==> src/rtl/clock_pkg.sv <==
// Shared definitions for the clock design: state encoding, field limits and widths.
package clock_pkg;

  typedef enum logic [1:0] {
    ST_RUN      = 2'd0,
    ST_SET_HOUR = 2'd1,
    ST_SET_MIN  = 2'd2,
    ST_SET_SEC  = 2'd3
  } state_t;

  localparam int HOUR_W      = 5;
  localparam int MIN_SEC_W   = 6;
  localparam int HOUR_MAX    = 23;
  localparam int MIN_SEC_MAX = 59;

  // Any state other than RUN is a setting state.
  function automatic logic is_set_state(state_t s);
    return s != ST_RUN;
  endfunction

endpackage

==> src/rtl/wrap_counter.sv <==
// Modulo-(MAX+1) up/down counter for one time field.
// inc and dec together cancel; carry flags an increment that wraps MAX back to 0.
module wrap_counter #(
  parameter int WIDTH = 6,
  parameter int MAX   = 59
) (
  input  logic             clk,
  input  logic             rst,
  input  logic             inc,
  input  logic             dec,
  input  logic             clr,
  output logic [WIDTH-1:0] value,
  output logic             carry
);

  localparam logic [WIDTH-1:0] MAX_V = WIDTH'(MAX);
  localparam logic [WIDTH-1:0] ONE_V = WIDTH'(1);

  // Wrap indication is combinational so a carry chain settles within one edge.
  assign carry = inc && (value == MAX_V);

  // Field register: clear wins, then a lone inc or a lone dec with wrap-around.
  always_ff @(posedge clk or negedge rst) begin
    if (!rst) begin
      value <= '0;
    end else if (clr) begin
      value <= '0;
    end else if (inc && !dec) begin
      value <= (value == MAX_V) ? '0 : value + ONE_V;
    end else if (dec && !inc) begin
      value <= (value == '0) ? MAX_V : value - ONE_V;
    end
  end

endmodule

==> src/rtl/time_set_ctrl.sv <==
// Timekeeping and time-setting controller between the key debouncers and the display.
//
// state       | meaning
// ST_RUN      | time advances on each prescaler wrap, tick_o pulses, blink_o held 1
// ST_SET_HOUR | INC/DEC adjust hours, time frozen, selected field blinks
// ST_SET_MIN  | INC/DEC adjust minutes, time frozen, selected field blinks
// ST_SET_SEC  | INC/DEC adjust seconds, time frozen, selected field blinks
module time_set_ctrl
  import clock_pkg::*;
#(
  parameter int CLK_FREQ  = 50_000_000,
  parameter int TICK_MAX  = 49_999_999,
  parameter int BLINK_MAX = 12_499_999,
  parameter int TIMEOUT_S = 10
) (
  input  logic                 clk,
  input  logic                 rst,
  input  logic                 key_mode,
  input  logic                 key_inc,
  input  logic                 key_dec,
  output logic [HOUR_W-1:0]    hour_o,
  output logic [MIN_SEC_W-1:0] min_o,
  output logic [MIN_SEC_W-1:0] sec_o,
  output logic [1:0]           mode_o,
  output logic                 blink_o,
  output logic                 tick_o
);

  localparam int PRESC_W = (TICK_MAX > 0) ? $clog2(TICK_MAX + 1) : 1;
  localparam int BLINK_W = (BLINK_MAX > 0) ? $clog2(BLINK_MAX + 1) : 1;
  localparam int IDLE_W  = (TIMEOUT_S > 0) ? $clog2(TIMEOUT_S + 1) : 1;

  localparam logic [PRESC_W-1:0] PRESC_LAST = PRESC_W'(TICK_MAX);
  localparam logic [PRESC_W-1:0] PRESC_ONE  = PRESC_W'(1);
  localparam logic [BLINK_W-1:0] BLINK_LAST = BLINK_W'(BLINK_MAX);
  localparam logic [BLINK_W-1:0] BLINK_ONE  = BLINK_W'(1);
  localparam logic [IDLE_W-1:0]  IDLE_LAST  = IDLE_W'(TIMEOUT_S);
  localparam logic [IDLE_W-1:0]  IDLE_ONE   = IDLE_W'(1);

  // CLK_FREQ only documents the intended clock; reject nonsense values at elaboration.
  if (CLK_FREQ <= 0) begin : g_clk_freq_check
    $error("time_set_ctrl: CLK_FREQ must be positive");
  end

  state_t               state;
  state_t               state_nxt;
  logic [PRESC_W-1:0]   presc;
  logic [BLINK_W-1:0]   blink_cnt;
  logic [IDLE_W-1:0]    idle_cnt;
  logic                 blink_q;
  logic                 tick_q;

  logic sec_evt;
  logic key_any;
  logic edit_inc;
  logic edit_dec;
  logic edit_accept;
  logic run_adv;
  logic timeout;
  logic enter_run;
  logic enter_set;

  logic hour_inc, hour_dec;
  logic min_inc,  min_dec;
  logic sec_inc,  sec_dec;
  logic sec_carry, min_carry;
  logic hour_carry_unused;

  assign sec_evt  = (presc == PRESC_LAST);
  assign key_any  = key_mode | key_inc | key_dec;
  // MODE pre-empts inc/dec; inc and dec together cancel out.
  assign edit_inc = key_inc & ~key_dec & ~key_mode;
  assign edit_dec = key_dec & ~key_inc & ~key_mode;
  assign edit_accept = is_set_state(state) & (edit_inc | edit_dec);
  assign run_adv  = (state == ST_RUN) & sec_evt;
  assign timeout  = (idle_cnt == IDLE_LAST);
  assign enter_run = is_set_state(state) & (state_nxt == ST_RUN);
  assign enter_set = is_set_state(state_nxt) & (state_nxt != state);

  // Field controls. Carries only ripple while running, so edits never spill over.
  assign sec_inc  = run_adv | ((state == ST_SET_SEC) & edit_inc);
  assign sec_dec  = (state == ST_SET_SEC) & edit_dec;
  assign min_inc  = ((state == ST_RUN) & sec_carry) | ((state == ST_SET_MIN) & edit_inc);
  assign min_dec  = (state == ST_SET_MIN) & edit_dec;
  assign hour_inc = ((state == ST_RUN) & min_carry) | ((state == ST_SET_HOUR) & edit_inc);
  assign hour_dec = (state == ST_SET_HOUR) & edit_dec;

  wrap_counter #(.WIDTH(MIN_SEC_W), .MAX(MIN_SEC_MAX)) u_sec (
    .clk   (clk),
    .rst   (rst),
    .inc   (sec_inc),
    .dec   (sec_dec),
    .clr   (1'b0),
    .value (sec_o),
    .carry (sec_carry)
  );

  wrap_counter #(.WIDTH(MIN_SEC_W), .MAX(MIN_SEC_MAX)) u_min (
    .clk   (clk),
    .rst   (rst),
    .inc   (min_inc),
    .dec   (min_dec),
    .clr   (1'b0),
    .value (min_o),
    .carry (min_carry)
  );

  // Day rollover is not tracked, so the hour carry goes nowhere.
  wrap_counter #(.WIDTH(HOUR_W), .MAX(HOUR_MAX)) u_hour (
    .clk   (clk),
    .rst   (rst),
    .inc   (hour_inc),
    .dec   (hour_dec),
    .clr   (1'b0),
    .value (hour_o),
    .carry (hour_carry_unused)
  );

  // State register.
  always_ff @(posedge clk or negedge rst) begin
    if (!rst) begin
      state <= ST_RUN;
    end else begin
      state <= state_nxt;
    end
  end

  // Next state: MODE steps through the fields; an idle SET state falls back to RUN.
  always_comb begin
    state_nxt = state;
    case (state)
      ST_RUN: begin
        if (key_mode) state_nxt = ST_SET_HOUR;
      end
      ST_SET_HOUR: begin
        if (key_mode)                  state_nxt = ST_SET_MIN;
        else if (timeout && !key_any)  state_nxt = ST_RUN;
      end
      ST_SET_MIN: begin
        if (key_mode)                  state_nxt = ST_SET_SEC;
        else if (timeout && !key_any)  state_nxt = ST_RUN;
      end
      ST_SET_SEC: begin
        if (key_mode)                  state_nxt = ST_RUN;
        else if (timeout && !key_any)  state_nxt = ST_RUN;
      end
      default: state_nxt = ST_RUN;
    endcase
  end

  // One-second prescaler; restarts on every return to RUN so a full second follows.
  always_ff @(posedge clk or negedge rst) begin
    if (!rst) begin
      presc <= '0;
    end else if (enter_run || sec_evt) begin
      presc <= '0;
    end else begin
      presc <= presc + PRESC_ONE;
    end
  end

  // Idle seconds while setting; any key or a new SET state restarts the count.
  always_ff @(posedge clk or negedge rst) begin
    if (!rst) begin
      idle_cnt <= '0;
    end else if ((state == ST_RUN) || enter_set || key_any) begin
      idle_cnt <= '0;
    end else if (sec_evt && (idle_cnt != IDLE_LAST)) begin
      idle_cnt <= idle_cnt + IDLE_ONE;
    end
  end

  // Blink phase: solid while running, restarted visible on entry or after an edit.
  always_ff @(posedge clk or negedge rst) begin
    if (!rst) begin
      blink_cnt <= '0;
      blink_q   <= 1'b1;
    end else if ((state_nxt == ST_RUN) || enter_set || edit_accept) begin
      blink_cnt <= '0;
      blink_q   <= 1'b1;
    end else if (blink_cnt == BLINK_LAST) begin
      blink_cnt <= '0;
      blink_q   <= ~blink_q;
    end else begin
      blink_cnt <= blink_cnt + BLINK_ONE;
    end
  end

  // Tick marks the cycle in which the advanced seconds value appears.
  always_ff @(posedge clk or negedge rst) begin
    if (!rst) begin
      tick_q <= 1'b0;
    end else begin
      tick_q <= run_adv;
    end
  end

  assign mode_o  = state;
  assign blink_o = blink_q;
  assign tick_o  = tick_q;

endmodule

==> config.mk <==
export PLATFORM = ihp-sg13g2
export DESIGN_NAME = time_set_ctrl
export DESIGN_NICKNAME = d
export VERILOG_FILES = /design/src/rtl/clock_pkg.sv /design/src/rtl/wrap_counter.sv /design/src/rtl/time_set_ctrl.sv
export SDC_FILE = /design/constraint.sdc
export NUM_CORES = 1
export LEC_CHECK = 0
export BUFFER_PORTS_ARGS = -buffer_cell sg13g2_buf_4
export CORE_MARGIN = 20
export CORE_UTILIZATION = 39
export DETAILED_ROUTE_END_ITERATION = 12
export PLACE_DENSITY_LB_ADDON = 0.08
export SLEW_MARGIN = 20
export SYNTH_ARGS = -nofsm -noshare
export SYNTH_HDL_FRONTEND = slang
export SYNTH_SLANG_ARGS = --single-unit
==> constraint.sdc <==
create_clock -name clk -period 3.69 [get_ports clk]
set_input_delay 0.1845 -clock clk [delete_from_list [all_inputs] [get_ports clk]]
set_output_delay 0.1845 -clock clk [all_outputs]
set_load 0.03 [all_outputs]
# Word level (Yosys, flattened, before mapping)
# Index checks and enable logic that the tools add are counted.
# Widths: inputs -> output; s select.
[word_totals]
ff_bits = 75
inputBits = 5
output_inout_bits = 21
wordCells = 114
[op_classes]
n_addsub = 9
n_eq_ne = 11
muxes = 25
bitwise_logic = 26
n_reduce_logical = 34
[op_table]
columns = ["cell", "n"]
rows = [
  ["$mux 24", 2],
  ["$mux 6", 8],
  ["$add 26x1->26 const B", 1],
  ["$eq 26x26->1 const B", 1],
  ["$mux 26", 1],
  ["$add 24x1->24 const B", 1],
  ["$eq 24x24->1 const B", 1],
  ["$mux 5", 4],
  ["$and 1x1->1", 16],
  ["$reduce_bool 2->1", 7],
  ["$add 6x1->6 const B", 2],
  ["$eq 6x6->1 const B", 2],
  ["$logic_not 6->1", 2],
  ["$sub 6x1->6 const B", 2],
  ["$logic_and 1x1->1", 10],
  ["$mux 2", 5],
  ["$mux 4", 2],
  ["$pmux 2 s4", 1],
  ["$logic_not 1->1", 7],
  ["$or 1x1->1", 6],
  ["$add 5x1->5 const B", 1],
  ["$eq 5x5->1 const B", 1],
  ["$logic_not 5->1", 1],
  ["$logic_or 1x1->1", 5],
  ["10 further kinds", 16],
]

# Longest topological paths before layout
# Gate-level depths: netlist of the first run.
[depth]
depth_word = 15
mapped_depth = 9
depth_no_buf = 6

# By module
# A second synthesis of the first run with hierarchy kept.
[unflattened]
hier_cells = 486
area_unflattened_um2 = 7859.9
[modules_own_cells]
columns = ["mod", "n_inst", "cells_per_inst", "area_per_inst_um2", "seq_area_each_um2"]
rows = [
  ["time_set_ctrl", 1, 333, 5557.5, 2841.4],
  ["wrap_counter at u_min ...", 2, 57, 827.3, 293.9],
  ["wrap_counter at u_hour", 1, 39, 647.7, 244.9],
]

# Least setup slack after synthesis of the first run
# Ideal clock, no wire load.
[synth_timing]
path_kind = "reg2reg"
start = "reg u_sec.value[1]"
end = "reg u_hour.value[3]"
setup_time_ns = 0.125
t_arrival_ns = 1.311
t_required_ns = 3.565
setup_slack_ns = 2.253
stages_incl_launch_ff = 9
n_path_buf = 2
synth_period_minus_slack_ns = 1.437
path_cell_list = "dfrbpq_1 buf_1 nand3_1 buf_1 or4_1 or4_1 nand2_1 mux2_1 a21oi_1"
[synth_via]
elab_chain_len = 10
word_cells_on_any_way = 12
classes_between = "1 x eq/ne; 1 x mux; 4 x bitwise; 6 x reduce/logical"
[synth_rtl]
columns = ["element", "line_no", "rtl"]
rows = [
  ["from (decl)", "wrap_counter.sv:12", "output logic [WIDTH-1:0] value,"],
  ["from (signal assigned)", "wrap_counter.sv:29", "value <= (value == MAX_V) ? '0 : value + ONE_V;"],
  ["from (signal assigned)", "wrap_counter.sv:31", "value <= (value == '0) ? MAX_V : value - ONE_V;"],
  ["$eq 6x6->1 *", "wrap_counter.sv:20", "assign carry = inc && (value == MAX_V);"],
  ["$logic_and 1x1->1 *", "wrap_counter.sv:20", ""],
  ["$and 1x1->1 *", "time_set_ctrl.sv:83", "assign min_inc = ((state == ST_RUN) & sec_carry) | ((state == ST_SET_MIN) & edit_inc);"],
  ["$or 1x1->1 *", "time_set_ctrl.sv:83", ""],
  ["$logic_and 1x1->1 *", "wrap_counter.sv:20", ""],
  ["$and 1x1->1 *", "time_set_ctrl.sv:85", "assign hour_inc = ((state == ST_RUN) & min_carry) | ((state == ST_SET_HOUR) & edit_inc);"],
  ["$or 1x1->1 *", "time_set_ctrl.sv:85", ""],
  ["$logic_not 1->1", "wrap_counter.sv:30", "end else if (dec && !inc) begin"],
  ["$logic_and 1x1->1", "wrap_counter.sv:30", ""],
  ["$reduce_bool 2->1 (no source line)", "n/a", ""],
  ["to (signal assigned)", "wrap_counter.sv:29", ""],
  ["to (signal assigned)", "wrap_counter.sv:31", ""],
  ["to (decl)", "wrap_counter.sv:12", ""],
]
# Every way passes the cells marked *; elsewhere a longest branch is shown, timed or not.
# A chain may end at the register's enable or synchronous reset.

# Worst setup path after layout of the first run
[layout_timing]
start = "reg presc[0]"
end = "reg u_min.value[3]"
[layout_via]
elab_chain_len = 9
word_cells_on_any_way = 11
classes_between = "1 x eq/ne; 1 x mux; 4 x bitwise; 5 x reduce/logical"
[layout_rtl]
columns = ["element", "line_no", "rtl"]
rows = [
  ["from (decl)", "time_set_ctrl.sv:47", "logic [PRESC_W-1:0] presc;"],
  ["from (signal assigned)", "time_set_ctrl.sv:158", "presc <= presc + PRESC_ONE;"],
  ["$eq 26x26->1 *", "time_set_ctrl.sv:69", "assign sec_evt = (presc == PRESC_LAST);"],
  ["$and 1x1->1 *", "time_set_ctrl.sv:75", "assign run_adv = (state == ST_RUN) & sec_evt;"],
  ["$or 1x1->1 *", "time_set_ctrl.sv:81", "assign sec_inc = run_adv | ((state == ST_SET_SEC) & edit_inc);"],
  ["$logic_and 1x1->1 *", "wrap_counter.sv:20", ""],
  ["$and 1x1->1 *", "time_set_ctrl.sv:83", ""],
  ["$or 1x1->1 *", "time_set_ctrl.sv:83", ""],
  ["$logic_not 1->1", "wrap_counter.sv:30", ""],
  ["$logic_and 1x1->1", "wrap_counter.sv:30", ""],
  ["$reduce_bool 2->1 (no source line)", "n/a", ""],
  ["to (signal assigned)", "wrap_counter.sv:29", ""],
  ["to (signal assigned)", "wrap_counter.sv:31", ""],
  ["to (decl)", "wrap_counter.sv:12", ""],
]
# Marked as above.

==> results by group, run 1 <==
Outcome
  – Status: complete, but fails checks
  – Failing checks: fanout limit

Global route
  – First-pass GRT wire length: 19.8 mm
  – Pin count of the biggest net entering global routing: 17
  – Antenna violations before repair: 0
  – Vias in the first global route: 3,280
  – Gr ovfl total: 0
  – Total Routing Usage GR: 5.36%

Clocking
  – Worst skew pair latency: 0.29 ns
  – Clock tree from TritonCTS: done
  – CTS root buf: buf_8
  – Clock transition at path regs: 0.03 ns
  – Clock sink count: 75
  – Cts bufs inserted: 17
  – # hold bufs at CTS: 0
  – Setup Fix Bufs, Post-CTS: 0
  – CTS H-tree lvls: 4
  – Post-CTS Resized: 0
  – Clock Tree Buf Depth: 2

Final layout
  – Commonest non-fill, non-tap cells in the layout: 83 x nor2_1, 75 x dfrbpq_1, 35 x nand2_1
  – Layout cell share with drive strength beyond 1: 9.65%
  – Design area: 8630 µm²
  – Final net count: 520
  – Area growth, synth to finish: 13.3%
  – ANT cells: 0
  – Commonest non-fill, non-tap cell in the layout: nor2_1
  – Finished Layout Cells: 518

Die
  – Site Rows: 36
  – Die W: 180 µm
  – DIE HEIGHT: 180 µm
  – Die area: 32,300 µm²
  – # Taps: 0
  – Core ar.: 18,900 µm²
  – # IOs: 26
  – Initial core utilization: 40.2%

Logic synthesis
  – Net Count, Synth: 488
  – Yosys Warn Count: 1
  – Compound-cell area share of the yosys netlist: 5.59%
  – Synth Instances: 483
  – Unique masters post-synth: 34
  – FF+latch count, synth: 75
  – Area share of and/or/nand/nor cells after synthesis: 28.3%
  – Post-synthesis xor/xnor area fraction: 11.4%
  – Largest family of logic cells by synthesized area: simple AND/OR/NAND/NOR gates
  – Mux cell area share after synthesis: 0.953%
  – Post-Syn Area: 7620 µm²
  – Seq/Total Area, Yosys: 48.2%
  – Average cell area after synthesis: 15.8 µm²

Route
  – Via density: 6.03
  – Final wirelength: 11.7 mm
  – Total number of vias: 3,121
  – Number of DRC markers in iteration 0: 106
  – WL per Instance: 22.6 µm
  – Detail Route Antenna Nets: 0
  – DRC Markers: 0
  – Pre-antenna DRT Iters: 4

Worst setup path
  – Reg2reg setup slack: 1.88 ns
  – CP arrival: 1.97 ns
  – Cell at the slowest stage of the critical path: o21ai_1
  – CP cell instances: nand4_1 > or4_1 > or4_2 > o21ai_1 > a21o_2 > mux2_1
  – Kind of critical path: reg -> reg
  – Startpoint Class: flip-flop
  – Terminus of the critical flop-to-flop path: u_min.value[3]$_DFFE_PN0P_
  – Worst reg2reg path startpoint: presc[0]$_DFF_PN0_
  – CP Max Fanout: 8
  – Crit end category: flip-flop
  – Peak per-stage delay on the critical path: 0.37 ns
  – Worst-case reg-to-reg path depth: 6
  – Required time of the critical path: 3.86 ns

STA
  – RSZ-0062 raised after global routing: false
  – Max frequency: 0.553 GHz
  – Tcrit/Tclk final: 49.0%
  – Setup tns final: 0 ns
  – Slew headroom: 82.8%
  – Max-fanout violation count: 1
  – Final period demand of the worst path: 1.81 ns
  – Slew Viols, Final: 0
  – Worst-Margin Slew: 0.430 ns
  – Final hold vios: 0
  – Setup Viol. Count Final: 0
  – Layout Skew: 0.00294 ns

Pwr
  – Logic pwr share: 15.6%
  – Power Density: 310 nW/µm²
  – Pint: 2.08 mW
  – Leakage: 689 nW
  – Sequential share of power: 50.0%
  – PnR Total Power: 2.68 mW
  – P_sw: 592 µW
  – Clock power share: 34.4%
  – Switching share of power: 22.1%
  – Peak VDD IR: 0.00326 V

Flow run
  – Max Cap Violations: 0

Min path
  – Worst min path class: in -> reg
  – HP Start: key_mode
  – Worst Hold End: mode_o[0]$_DFF_PN0_
  – WHS Path Cells: 2

Placed design
  – Placed Instances: 496
  – Hpwl dp: 8.82 mm
  – Port buffer count: 25
  – Routability Congestion: 0.453
  – Post-DP Area: 7860 µm²
-- power groups by stage --
stage,sequential (mW),clock (mW),combinational (mW)
floorplan,1.37,0,0.239
global placement,1.35,0,0.424
detailed placement,1.35,0,0.424
CTS,1.34,0.938,0.426
global route,1.36,0.973,0.466
finish,1.34,0.920,0.419
-- worst max-delay path, delay by kind of cell, from the launching register on --
family,cells,cell delay (ns)
DFF,1,0.23
AOI/OAI and AO/OA,2,0.58
muxes,1,0.09
and+or+nand+nor,3,0.78
-- layer usage --
metal	up-vias	routed length [µm]	GRT usage [%]
Metal5	-	0	0
Metal1	1720	-	-
Metal2	1386	6170	12.8
Metal4	0	76	0
Metal3	15	5480	9.01
-- logic make-up (layout without fill, tap and decap cells) --
logic type      after synthesis  after routing
xor+xnor                     60             60
compound gates               42             42
buf+inv                      58             93
flops                        75             75
mux                           4              4
simple gates                244            244
-- layout make-up --
class                      instances  area [µm²]
sequential                        75        3670
fill                            1134       10300
clock buffer                      17         749
multi-input combinational        350        3530
inverter                          22         120
clock inverter                     5        27.2
timing repair buffer              49         537
-- synth_stat cells (all sizes together) --
cell	n	area share, %
nor2b	7	0.83
nand2	35	3.3
dfrbpq	75	48
inv	22	1.6
a21oi	14	1.7
nor3	11	1.4
and3	4	0.67
xor2	29	5.5
and4	2	0.38
nand2b	9	1.1
or4	5	0.98
a21o	3	0.52
buf	36	3.9
nor2	83	7.9
nor4	12	2.1
or2	7	0.86
mux2	4	0.95
xnor2	31	5.9
o21ai	16	1.9
a22oi	6	0.85
nand3b	2	0.33
a221oi	3	0.57
and2	23	2.7
nand4	16	2.3
nand3	27	3.2
or3	1	0.17
-- registers in the layout, summed over array words and instances, names as in the netlist --
signal and cells:
blink_cnt 24, blink_o 1, idle_cnt 4, mode_o 2, presc 26, tick_o 1, u_hour.value 5, u_min.value 6
u_sec.value 6
-- how the worst max path moves through the flow --
stage	from	endpoint	slack, ns	depth (start not counted)
floorplan	u_sec.value[1]$_DFFE_PN0P_	u_hour.value[3]$_DFFE_PN0P_	2.25	8
global placement	presc[0]$_DFF_PN0_	u_min.value[3]$_DFFE_PN0P_	1.93	6
detailed placement	presc[0]$_DFF_PN0_	u_min.value[3]$_DFFE_PN0P_	1.89	6
CTS	presc[0]$_DFF_PN0_	u_min.value[3]$_DFFE_PN0P_	1.87	6
global route	presc[0]$_DFF_PN0_	u_min.value[3]$_DFFE_PN0P_	1.74	6
finish	presc[0]$_DFF_PN0_	u_min.value[3]$_DFFE_PN0P_	1.88	6
-- through the flow --
stage	worst slack [ns]	utilization (%)	hold slack (ns)
2_1_floorplan	2.25	-	0.281
3_3_place_gp	1.93	41.5	0.301
3_5_place_dp	1.89	41.5	0.309
4_1_cts	1.87	45.6	0.0651
5_1_grt	1.74	45.6	0.0647
6_report	1.88	45.6	0.0784
(Power assumes the default switching activity.)
==> run 2, diff against run 1 <==
==> constraint.sdc (replaced) <==
create_clock -name clk -period 1.5 [get_ports clk]
set_input_delay 0.075 -clock clk [delete_from_list [all_inputs] [get_ports clk]]
set_output_delay 0.075 -clock clk [all_outputs]
set_load 0.03 [all_outputs]
==> results by group, run 2 (synthesized netlist as in run 1, its figures left out) <==
Final layout
  – Sequential cell area: 3670 µm² (unchanged)
  – ANT cells: 0 (unchanged)
  – Filler cells: 1,124 (-0.88%)
  – Area occupied by multi-input gates: 3560 µm² (+0.87%)
  – Commonest non-fill, non-tap cells in the layout: 83 x nor2_1, 75 x dfrbpq_1, 53 x buf_1
  – Final net count: 557 (+7.1%)
  – Layout cell share with drive strength beyond 1: 11.2% (+1.5 points)
  – Design area: 8960 µm² (+3.8%)
  – Area growth, synth to finish: 17.6%
  – Max reg flops: 26 (unchanged)
  – Final core area utilization: 47.3% (+1.7 points)
  – Commonest non-fill, non-tap cell in the layout: nor2_1
  – Largest reg by FF count: presc
  – Largest regs: presc x26, blink_cnt x24

Pwr
  – PnR Total Power: 6.69 mW (+150%)
  – Leakage: 672 nW (-2.6%)
  – Logic pwr share: 18.1% (+2.5 points)
  – Power Density: 746 nW/µm² (+140%)
  – Pint: 5.18 mW (+150%)
  – Clock power share: 34.2% (-0.2 points)
  – P_sw: 1.51 mW (+150%)
  – Peak VDD IR: 0.0196 V (+500%)
  – Switching share of power: 22.5% (+0.42 points)
  – Sequential share of power: 47.7% (-2.3 points)

Global route
  – Pin count of the biggest net entering global routing: 17 (unchanged)
  – Gr ovfl total: 0 (unchanged)
  – Vias in the first global route: 3,438 (+4.8%)
  – Antenna violations before repair: 0 (unchanged)
  – First-pass GRT wire length: 20.7 mm (+4.5%)
  – Total Routing Usage GR: 5.58% (+0.23 points)

Route
  – Pre-antenna DRT Iters: 4 (unchanged)
  – Number of DRC markers in iteration 0: 162 (+53%)
  – Final wirelength: 12.5 mm (+6.9%)
  – WL per Instance: 22.6 µm (-0.23%)
  – Detail Route Antenna Nets: 0 (unchanged)
  – DRC Markers: 0 (unchanged)
  – Via density: 5.99 (-0.63%)
  – Total number of vias: 3,323 (+6.5%)

Worst setup path
  – Reg2reg setup slack: 0.07 ns (-1.82 ns)
  – Required time of the critical path: 1.68 ns (-2.18 ns)
  – CP Max Fanout: 8 (unchanged)
  – Kind of critical path: reg -> reg
  – CP arrival: 1.62 ns (-0.35 ns)
  – Startpoint Class: flip-flop
  – Crit end category: flip-flop

STA
  – RSZ-0062 raised after global routing: true
  – Setup Viol. Count Final: 0 (unchanged)
  – Tcrit/Tclk final: 95.5% (+47 points)
  – Slew Viols, Final: 0 (unchanged)
  – Final setup margin: 0.0669 ns (-1.82 ns)
  – Worst-Margin Slew: 0.255 ns (-0.176 ns)
  – Final period demand of the worst path: 1.43 ns (-0.374 ns)
  – Max frequency: 0.698 GHz (+26%)
  – Slew headroom: 89.8% (+7.0 points)
  – Final hold vios: 0 (unchanged)
  – Layout Skew: 0.0165 ns (+0.0135 ns)
  – Setup tns final: 0 ns (unchanged)
  – Max-fanout violation count: 1 (unchanged)

Clocking
  – Clock Tree Buf Depth: 2 (unchanged)
  – Clock transition at path regs: 0.03 ns (about the same)
  – Cts bufs inserted: 17 (unchanged)
  – Clock tree from TritonCTS: done
  – CTS H-tree lvls: 4 (unchanged)
  – CTS root buf: buf_8
  – Worst skew pair latency: 0.30 ns (about the same)
  – Clock sink count: 75 (unchanged)

Die
  – Core ar.: 18,900 µm² (unchanged)
  – # IOs: 26 (unchanged)
  – # Taps: 0 (unchanged)
  – DIE HEIGHT: 180 µm (unchanged)
  – Die area: 32,300 µm² (unchanged)
  – Initial core utilization: 40.2% (unchanged)
  – Site Rows: 36 (unchanged)
  – Die W: 180 µm (unchanged)

Placed design
  – Port buffer count: 25 (unchanged)
  – Routability Congestion: 0.453 (about the same)
  – Post-DP Area: 8120 µm² (+3.4%)
  – Dpl ws: 0.0481 ns (-1.84 ns)
  – Hpwl dp: 9.53 mm (+8.1%)

Outcome
  – Failing checks: fanout limit
  – Status: complete, but fails checks

Min path
  – Worst min path class: in -> reg

Flow run
  – Max Cap Violations: 0 (unchanged)
==> run 2: through the flow <==
step                      cells  hold WS (ns)
after floorplan             483         0.172
after global placement      531         0.281
after detailed placement    531         0.278
after CTS                   555        0.0759
after global routing        555        0.0911
final                       555        0.0836
==> run 2: power by group through the flow <==
stage / Combinational [mW] / Sequential [mW] / Clock [mW]
after floorplan: 0.588 / 3.38 / 0
after global placement: 1.21 / 3.22 / 0
after detailed placement: 1.22 / 3.22 / 0
after CTS: 1.23 / 3.20 / 2.33
after global routing: 1.34 / 3.22 / 2.41
final: 1.21 / 3.19 / 2.29
==> run 2: path summary, 6_finish.rpt <==
kind	startpoint	endpoint	cells after the start
min in group asynchronous	rst	presc[16]$_DFF_PN0_	2
hold / removal	key_dec	idle_cnt[0]$_DFFE_PN0P_	4
setup reg to reg	presc[19]$_DFF_PN0_	u_min.value[3]$_DFFE_PN0P_	7
hold reg to reg	u_hour.value[1]$_DFFE_PN0P_	u_hour.value[1]$_DFFE_PN0P_	1
max in group asynchronous	rst	blink_cnt[3]$_DFF_PN0_	4
setup / recovery	presc[19]$_DFF_PN0_	u_min.value[3]$_DFFE_PN0P_	7
==> run 2: critical path: stages, from the launching register on <==
cell and delay (ns):
dfrbpq_1 0.20, and2_1 0.13, nand4_1 0.21, or4_2 0.32, o21ai_1 0.10, buf_2 0.15, a21o_2 0.13, mux2_1 0.09
==> run 2: what timing repair did <==
item | in CTS | in global routing
hold buffers | 2 | 0
endpoints found under the hold margin | 2 | 0
resized for setup | 0 | 6
setup endpoints to repair | 0 | 29
setup buffers | 0 | 0
==> run 2: layout make-up <==
class,count,share of cell area [%]
Multi-Input combinational cell,350,39.7
Sequential cell,75,41.0
Clock buffer,17,8.36
Clock inverter,5,0.304
Timing Repair Buffer,86,9.31
Inverter,22,1.34
==> run 2: metal layers <==
layer | vias to the layer above | routed length, µm | GRT usage, %
Metal2 | 1495 | 6490 | 13.5
Metal1 | 1792 | - | -
Metal3 | 36 | 5860 | 9.25
Metal4 | 0 | 178 | 0
Metal5 | - | 0 | 0
